$ cat src/rtl/mem_access_ctrl_pkg.sv
// Shared definitions for the memory access controller: access sizes, FSM
// states and the big-endian lane geometry.
package mem_access_ctrl_pkg;

  // Access size as encoded on req_size.
  typedef enum logic [1:0] {
    SZ_BYTE = 2'b00,
    SZ_HALF = 2'b01,
    SZ_WORD = 2'b10,
    SZ_ILL  = 2'b11
  } size_e;

  // Controller states.
  typedef enum logic [1:0] {
    ST_IDLE  = 2'b00,
    ST_READ  = 2'b01,
    ST_WRITE = 2'b10,
    ST_RESP  = 2'b11
  } state_e;

  // Big-endian lanes: the addressed byte/half sits in the top bits of the word.
  localparam int BYTE_BITS = 8;
  localparam int HALF_BITS = 16;

  // A store narrower than the bram word must read the word first.
  function automatic logic needs_rmw(input size_e size);
    return size != SZ_WORD;
  endfunction

endpackage

$ cat src/rtl/mem_access_ctrl_lane_unit.sv
// Combinational lane logic: extracts and extends load data from the top lanes
// of the bram word, and merges sub-word store data into the word read back.
module mem_lane_unit
  import mem_access_ctrl_pkg::*;
#(
  parameter int W = 32
) (
  input  size_e        size_i,
  input  logic         signed_i,
  input  logic [W-1:0] rdata_i,
  input  logic [W-1:0] wdata_i,
  output logic [W-1:0] load_o,
  output logic [W-1:0] merge_o
);

  logic ext_b;
  logic ext_h;

  assign ext_b = signed_i & rdata_i[W-1];
  assign ext_h = signed_i & rdata_i[W-1];

  // Select the load result and the read-modify-write word by access size.
  always_comb begin
    // NOTE: every output gets a default first so no path leaves it unassigned (no latch).
    load_o  = rdata_i;
    merge_o = wdata_i;
    case (size_i)
      SZ_BYTE: begin
        load_o  = {{(W-BYTE_BITS){ext_b}}, rdata_i[W-1 -: BYTE_BITS]};
        merge_o = {wdata_i[BYTE_BITS-1:0], rdata_i[W-BYTE_BITS-1:0]};
      end
      SZ_HALF: begin
        load_o  = {{(W-HALF_BITS){ext_h}}, rdata_i[W-1 -: HALF_BITS]};
        merge_o = {wdata_i[HALF_BITS-1:0], rdata_i[W-HALF_BITS-1:0]};
      end
      default: ;
    endcase
  end

endmodule

$ cat src/rtl/mem_access_ctrl.sv
// Initiator side of the byte-addressed bram port: turns CPU load/store
// requests into bram read/write cycles, with read-modify-write for sub-word
// stores and sign/zero extension for sub-word loads.
module mem_access_ctrl
  import mem_access_ctrl_pkg::*;
#(
  parameter int MEM_DEPTH  = 2250,
  parameter int ADDR_WIDTH = 32
) (
  input  logic                  clk,
  input  logic                  rst,
  input  logic                  req_valid,
  output logic                  req_ready,
  input  logic                  req_we,
  input  logic [1:0]            req_size,
  input  logic                  req_signed,
  input  logic [ADDR_WIDTH-1:0] req_addr,
  input  logic [ADDR_WIDTH-1:0] req_wdata,
  output logic                  rsp_valid,
  input  logic                  rsp_ready,
  output logic [ADDR_WIDTH-1:0] rsp_rdata,
  output logic                  rsp_err,
  output logic [ADDR_WIDTH-1:0] m_addr,
  output logic                  m_write,
  output logic [ADDR_WIDTH-1:0] m_wdata,
  input  logic [ADDR_WIDTH-1:0] m_rdata
);

  localparam int AW1 = ADDR_WIDTH + 1;

  state_e                state_q, state_d;
  logic                  we_q;
  size_e                 size_q;
  logic                  signed_q;
  logic [ADDR_WIDTH-1:0] wdata_q;
  logic [ADDR_WIDTH-1:0] rsp_rdata_q, rsp_rdata_d;
  logic                  rsp_err_q, rsp_err_d;
  logic [ADDR_WIDTH-1:0] m_addr_q, m_addr_d;
  logic                  m_write_q, m_write_d;
  logic [ADDR_WIDTH-1:0] m_wdata_q, m_wdata_d;

  size_e                 req_size_e;
  logic                  accept;
  logic [AW1-1:0]        last_byte;
  logic                  req_err;
  logic                  req_word_store;
  logic [ADDR_WIDTH-1:0] load_data;
  logic [ADDR_WIDTH-1:0] merge_data;

  assign req_size_e     = size_e'(req_size);
  assign req_ready      = (state_q == ST_IDLE) && !rst;
  assign accept         = req_valid && req_ready;
  // Last byte touched, computed one bit wider so a huge address cannot wrap.
  assign last_byte      = {1'b0, req_addr} + AW1'(3);
  assign req_err        = (req_size_e == SZ_ILL) || (last_byte >= AW1'(MEM_DEPTH));
  assign req_word_store = req_we && !needs_rmw(req_size_e);

  assign rsp_valid = (state_q == ST_RESP);
  assign rsp_rdata = rsp_rdata_q;
  assign rsp_err   = rsp_err_q;
  assign m_addr    = m_addr_q;
  assign m_write   = m_write_q;
  assign m_wdata   = m_wdata_q;

  mem_lane_unit #(.W(ADDR_WIDTH)) u_lane (
    .size_i   (size_q),
    .signed_i (signed_q),
    .rdata_i  (m_rdata),
    .wdata_i  (wdata_q),
    .load_o   (load_data),
    .merge_o  (merge_data)
  );

  // State register.
  always_ff @(posedge clk) begin
    // NOTE: sequential state uses non-blocking assignments so every register samples pre-edge values.
    if (rst) state_q <= ST_IDLE;
    else     state_q <= state_d;
  end

  // Next-state logic.
  always_comb begin
    state_d = state_q;
    case (state_q)
      ST_IDLE: begin
        if (accept) begin
          if (req_err)             state_d = ST_RESP;
          else if (req_word_store) state_d = ST_WRITE;
          else                     state_d = ST_READ;
        end
      end
      ST_READ:  state_d = we_q ? ST_WRITE : ST_RESP;
      ST_WRITE: state_d = ST_RESP;
      ST_RESP:  if (rsp_ready) state_d = ST_IDLE;
      default:  state_d = ST_IDLE;
    endcase
  end

  // Next values of the registered bram and response outputs.
  always_comb begin
    rsp_rdata_d = rsp_rdata_q;
    rsp_err_d   = rsp_err_q;
    m_addr_d    = m_addr_q;
    m_write_d   = 1'b0;
    m_wdata_d   = m_wdata_q;
    case (state_q)
      ST_IDLE: begin
        if (accept) begin
          rsp_rdata_d = '0;
          rsp_err_d   = req_err;
          if (!req_err) begin
            m_addr_d = req_addr;
            if (req_word_store) begin
              m_wdata_d = req_wdata;
              m_write_d = 1'b1;
            end
          end
        end
      end
      ST_READ: begin
        if (we_q) begin
          m_wdata_d = merge_data;
          m_write_d = 1'b1;
        end else begin
          rsp_rdata_d = load_data;
        end
      end
      default: ;
    endcase
  end

  // Output registers.
  always_ff @(posedge clk) begin
    if (rst) begin
      rsp_rdata_q <= '0;
      rsp_err_q   <= 1'b0;
      m_addr_q    <= '0;
      m_write_q   <= 1'b0;
      m_wdata_q   <= '0;
    end else begin
      rsp_rdata_q <= rsp_rdata_d;
      rsp_err_q   <= rsp_err_d;
      m_addr_q    <= m_addr_d;
      m_write_q   <= m_write_d;
      m_wdata_q   <= m_wdata_d;
    end
  end

  // Request fields latched at the accepting edge.
  always_ff @(posedge clk) begin
    if (rst) begin
      we_q     <= 1'b0;
      size_q   <= SZ_WORD;
      signed_q <= 1'b0;
      wdata_q  <= '0;
    end else if (accept) begin
      we_q     <= req_we;
      size_q   <= req_size_e;
      signed_q <= req_signed;
      wdata_q  <= req_wdata;
    end
  end

endmodule
$ cat config.mk
export PLATFORM = ihp-sg13g2
export DESIGN_NAME = mem_access_ctrl
export DESIGN_NICKNAME = d
export VERILOG_FILES = /design/src/rtl/mem_access_ctrl_pkg.sv /design/src/rtl/mem_access_ctrl_lane_unit.sv /design/src/rtl/mem_access_ctrl.sv
export SDC_FILE = /design/constraint.sdc
export NUM_CORES = 1
export LEC_CHECK = 0
export BUFFER_PORTS_ARGS = -buffer_cell sg13g2_buf_1
export CORE_ASPECT_RATIO = 0.5
export CORE_MARGIN = 25
export CORE_UTILIZATION = 35
export DETAILED_ROUTE_END_ITERATION = 8
export RECOVER_POWER = 100
export SLEW_MARGIN = 25
export SYNTH_ARGS = -nofsm -noshare
export SYNTH_HDL_FRONTEND = slang
export SYNTH_HIERARCHICAL = 1
export SYNTH_SLANG_ARGS = --single-unit
$ cat constraint.sdc
create_clock -name clk -period 1.9 [get_ports clk]
set_input_delay 0.285 -clock clk [delete_from_list [all_inputs] [get_ports clk]]
set_output_delay 0.285 -clock clk [all_outputs]
set_load 0.1 [all_outputs]
# Word level (Yosys, flattened, before mapping)
# Index checks and enable logic that the tools add are counted.
[totals] output_inout_bits=100 reg_bits=136
[classes] n_bitwise=2 magnitude_cmp=1 n_mux=21 addsub=1 reduce_logical=14 n_eq_ne=12
[ops] op="one-hot mux 32 bit (2 select lines)" n=4
[ops] op="two-way mux 32 bit" n=6
[ops] op="adder 32 x 2 -> 33 bit (second input constant)" n=1
[ops] op="greater-or-equal comparator 33 x 12 -> 1 bit (second input constant)" n=1
[ops] op="!= test 2 bit (second input constant)" n=6
[ops] op="two-way mux 2 bit" n=4
[ops] op="one-hot mux 2 bit (4 select lines)" n=1
[ops] op="equality test 2 bit (second input constant)" n=3
[ops] op="AND reduction 3 bit" n=2
[ops] op="two-way mux 1 bit" n=5
[ops] op="AND reduction 5 bit" n=1
[ops] op="equality test 2 x 1 -> 1 bit (second input constant)" n=2
[ops] op="logical NOT 2 bit" n=2
[ops] op="AND reduction 2 bit" n=2
[ops] op="logical AND 1 bit" n=3
[ops] op="logical NOT 1 bit" n=2
[ops] op="!= test 2 x 1 -> 1 bit (second input constant)" n=1
[ops] op="one-hot mux 1 bit (2 select lines)" n=1
[ops] op="nonzero test 2 bit" n=1
[ops] op="AND 1 bit" n=1
[ops] op="logical OR 1 bit" n=1
[ops] op="inverter 1 bit" n=1

# Longest topological paths before layout
[depth] ltp_word=7 depth_mapped=10

# Hierarchy
# The synthesis kept the hierarchy.
[by_module_without_submodules] module="mem_access_ctrl" instances=1 cells_per_inst=636 area_each_um2=11434.3
[by_module_without_submodules] module="mem_lane_unit" instances=1 cells_per_inst=145 area_each_um2=1961.1

# Worst setup path after synthesis
# Ideal clock, no wire load.
[synth_timing] path_kind="input-to-reg" startpoint="input rst" endpoint="register m_addr_q[10], in the netlist m_addr[10]" setup_time_ps=124 arrival_time_ps=2277 setup_slack_ps=-502 n_path_buf=4 cell_stages=9 required_ps=1776 cell_sequence="buf_1 > nor3_1 > and2_1 > buf_1 > nand3_1 > buf_4 > buf_8 > mux2_1 > nor2b_1"
[synth_between] elab_chain_len=4
[synth_rtl] item="start, declared" line_no="mem_access_ctrl.sv:11" rtl="input logic rst,"
[synth_rtl] item="logical NOT 1 bit" line_no="mem_access_ctrl.sv:51" rtl="assign req_ready = (state_q == ST_IDLE) && !rst;"
[synth_rtl] item="logical AND 1 bit" line_no="mem_access_ctrl.sv:51"
[synth_rtl] item="named net req_ready" line_no="mem_access_ctrl.sv:13" rtl="output logic req_ready,"
[synth_rtl] item="logical AND 1 bit" line_no="mem_access_ctrl.sv:52" rtl="assign accept = req_valid && req_ready;"
[synth_rtl] item="AND reduction 3 bit (no source line)"
[synth_rtl] item="end signal, assigned" line_no="mem_access_ctrl.sv:143" rtl="m_addr_q <= m_addr_d;"
[synth_rtl] item="end, declared" line_no="mem_access_ctrl.sv:38" rtl="logic [ADDR_WIDTH-1:0] m_addr_q, m_addr_d;"
# The timed path passes the listed nets, and every way through them passes these cells.
# A chain may end at the register's enable or synchronous reset.

# Worst setup path after layout
[layout_timing] startpoint="input req_addr[7]" endpoint="register m_wdata_q[8], in the netlist m_wdata[8]"
[layout_between] elab_chain_len=5
[layout_rtl] item="start, declared" line_no="mem_access_ctrl.sv:17" rtl="input logic [ADDR_WIDTH-1:0] req_addr,"
[layout_rtl] item="adder 32 x 2 -> 33 bit" line_no="mem_access_ctrl.sv:54" rtl="assign last_byte = {1'b0, req_addr} + AW1'(3);"
[layout_rtl] item="greater-or-equal comparator 33 x 12 -> 1 bit" line_no="mem_access_ctrl.sv:55" rtl="assign req_err = (req_size_e == SZ_ILL) || (last_byte >= AW1'(MEM_DEPTH));"
[layout_rtl] item="logical OR 1 bit" line_no="mem_access_ctrl.sv:55"
[layout_rtl] item="!= test 2 bit (no source line)"
[layout_rtl] item="AND reduction 5 bit (no source line)"
[layout_rtl] item="end signal, assigned" line_no="mem_access_ctrl.sv:145" rtl="m_wdata_q <= m_wdata_d;"
[layout_rtl] item="end, declared" line_no="mem_access_ctrl.sv:40" rtl="logic [ADDR_WIDTH-1:0] m_wdata_q, m_wdata_d;"
# Every way passes these cells.

==> run summary <==
status: complete, but fails checks
violated checks: max-fanout violations
number of global-route vias before repair: 7059
Tmin final: 1.612 ns
Final setup viols: 0
synth top area cells: dfrbpq_1 50%, mux2_1 9.1%, nand2_1 6.1%
vias after detailed routing: 6668
share of the synthesized area in the top cell type: 0.4974
Total Power: 8.439 mW
Reg-to-Reg End: rsp_rdata[25]
crit path max-delay cell type: nor4_2
Residual DRC: 0
max_cap viols: 0
dominant synthesized flop cell: dfrbpq_1
Metal2 wire length: 20.40 mm
row count: 36
switch share: 0.1955
Inserted Diodes: 0
sequential area share after synthesis: 0.4974
critical-path cell list: buf_1, nand4_1, nor4_2, nand4_1, a221oi_1, nand4_1, buf_4, buf_16, buf_1, a221oi_1
max-fanout violation count: 1
initial core utilization: 0.3567
DIE AREA: 61520 µm²
Syn-to-layout area delta: 29.70%
Worst Hold Class: in -> reg
Metal3 wire length: 13.26 mm
r2r worst-path depth: 6
#FFs+latches synth: 136
WHS Endpoint: wdata_q[7]
Slowest Stage Delay on Critical Path: 0.26 ns
Static Leakage: 1348 nW
Via-to-Cell Ratio: 5.497
# Post-CTS Setup Buffers: 0
multi-input logic area: 5714 µm²
Post-Syn Instances: 781
Avg Cell Area, Syn: 17.15 µm²
Port Buffers: 203
Tapcell Cnt: 0
launch point of the worst reg-to-reg path: state_q[1]
FMAX: 0.6203 GHz
reg2reg setup slack: 0.36 ns
Post-DP HPWL: 28.94 mm
initial antenna violation count: 0
Rel. slew slack: 0.7852
Setup WS post-layout: 0.2879 ns
CP arrival: 1.83 ns
share of cells above drive strength 1: 0.05359
CTS sink cnt: 136
Clk Latency, worst-skew pair: 0.37 ns
area leader, netlist: dfrbpq_1
Internal: 6.787 mW
hold path start: req_wdata[7]
Hold Buf Count CTS: 0
Iter 0 DRT Violations: 349
worst setup path category: in -> reg
Synth Cell Area: 13400 µm²
Final Slew Violations: 0
Avg WL per Cell: 28.40 µm
Total GRT Usage: 0.07359
first-pass GRT wire length: 52.19 mm
Sequential Power Share: 0.478
FILL cells: 2290
NetSw: 1.650 mW
largest net degree at the start of global routing: 17
Power Dens Cells: 485.7 nW/µm²
number of I/O pins: 204
VDD IR max: 13270 µV
Die W: 326.7 µm
H-Tree Depth: 5
clock skew: 0.01254 ns
Worst EP required: 2.12 ns
total CTS buffers: 49
grt total ovfl: 0
Resize count post-CTS: 0
Metal4 wire len: 792 µm
CP endpoint kind: flip-flop
TritonCTS clock tree: built
RSZ-0062 raised after global routing: false
DRT antenna net count: 0
fin crit share: 0.8485
clock power share: 0.424
DR top layer: Metal4
core area: 37560 µm²
GP Congestion: 0.5229
Slew @ Worst Pin: 0.5385 ns
WHS Path Cells: 3
post-layout net count: 1311
pre-CTS setup slack: -0.08065 ns
Worst-path clk slew: 0.02 ns
clock buffer depth: 3
clk root buf: buf_8
final hold vios: 0
CP most frequent cell: nand4_1
library cells used by synthesis: 32
area occupied by registers: 6662 µm²
Startpoint Class: input pin
crit-path max FO: 8
Combinational Power Share: 0.097
yosys warns: 4
DR pass1 iterations: 5
Die Y-Extent: 188.3 µm
DRT Wirelength: 34.45 mm
## Yosys cell counts (all sizes together) (3+ instances only)
| cell | number |
|---|---|
| o21ai | 82 |
| buf | 72 |
| nor2b | 14 |
| nor3 | 8 |
| dfrbpq | 136 |
| and2 | 24 |
| a21oi | 46 |
| nand3 | 35 |
| nand2b | 69 |
| nand3b | 3 |
| mux2 | 69 |
| nor2 | 39 |
| inv | 11 |
| a221oi | 33 |
| nor4 | 4 |
| nand2 | 113 |
| a22oi | 7 |
| nand4 | 7 |
## flip-flops by register name, summed over array words and instances, names as in the netlist, 2 cells and up
signal,flops
wdata_q,32
state_q,2
size_q,2
rsp_rdata,32
m_wdata,32
m_addr,32
## area by class of cell
| cell class | count | share of cell area |
|---|---|---|
| flip-flops and latches | 136 | 0.3835 |
| clock buffers | 49 | 0.08657 |
| inverters | 11 | 0.003446 |
| tie cells | 136 | 0.05681 |
| multi-input cells | 561 | 0.3288 |
| clock inverters | 8 | 0.002506 |
| repair buffers | 312 | 0.1384 |
## layout by cell type, fill, tap and decap left out, types with 3 or more instances in the layout
master and n:
a21oi_1 46, a221oi_1 33, a22oi_1 7, and2_1 24, buf_1 300, buf_16 18
buf_2 5, buf_4 3, buf_8 35, dfrbpq_1 136, inv_1 19, mux2_1 67
nand2_1 113, nand2b_1 68, nand3_1 35, nand3b_1 3, nand4_1 7, nor2_1 39
nor2b_1 14, nor3_1 8, nor4_1 3, o21ai_1 82, tiehi 136
## layer usage
layer | vias to the layer above | global-route usage
Metal3 | 144 | 0.1056
Metal1 | 3539 | -
Metal5 | - | 0
Metal4 | 0 | 0
Metal2 | 2985 | 0.1987
## kinds of logic (layout without fill, tap and decap cells)
logic type / after synthesis / count (layout) / share of synthesized area
AO/OA/AOI/OAI: 170 / 170 / 0.1300
XOR/XNOR: 1 / 1 / 0.001084
buffers and inverters: 83 / 380 / 0.07558
flip-flops: 136 / 136 / 0.4974
multiplexers: 69 / 69 / 0.09373
other: 1 / 136 / 0.0005418
AND/OR/NAND/NOR: 321 / 321 / 0.2017
## worst max-delay path, delay by kind of cell
family,cells,cell delay [ns]
compound gates,2,0.40
buf+inv,4,0.42
simple gates,4,0.71
## how the worst max path moves through the flow
stage | startpoint | to | slack (ns) | cells after the start
finish | req_addr[7] | m_wdata[8] | 0.29 | 10
global route | req_addr[6] | m_wdata[8] | 0.07 | 10
detailed placement | req_addr[7] | m_wdata[26] | -0.08 | 10
floorplan | rst | m_addr[10] | 0.01 | 9
CTS | req_addr[7] | m_wdata[28] | 0.29 | 10
global placement | req_addr[7] | m_wdata[31] | -0.03 | 10
## power by group through the flow
stage,registers [mW],logic [mW],clock network [mW]
after floorplan,4.19,0.479,0
after global placement,4.07,0.807,0
after detailed placement,4.07,0.815,0
after CTS,4.04,0.819,3.61
after global routing,4.04,0.897,3.77
final,4.04,0.820,3.58
## metrics by stage
| step | setup TNS (ns) | cells | hold WS [ns] | utilization | area (µm²) |
|---|---|---|---|---|---|
| after floorplan | 0 | 916 | 0.2775 | - | 14380 |
| after global placement | -0.4058 | 1156 | 0.2633 | 0.4236 | 15910 |
| after detailed placement | -2.506 | 1156 | 0.2641 | 0.4236 | 15910 |
| after CTS | 0 | 1213 | 0.04913 | 0.4648 | 17460 |
| after global routing | 0 | 1213 | 0.06286 | 0.4626 | 17370 |
| final | 0 | 1213 | 0.08779 | 0.4626 | 17370 |
Note: power is estimated with default switching activity, not from simulation.
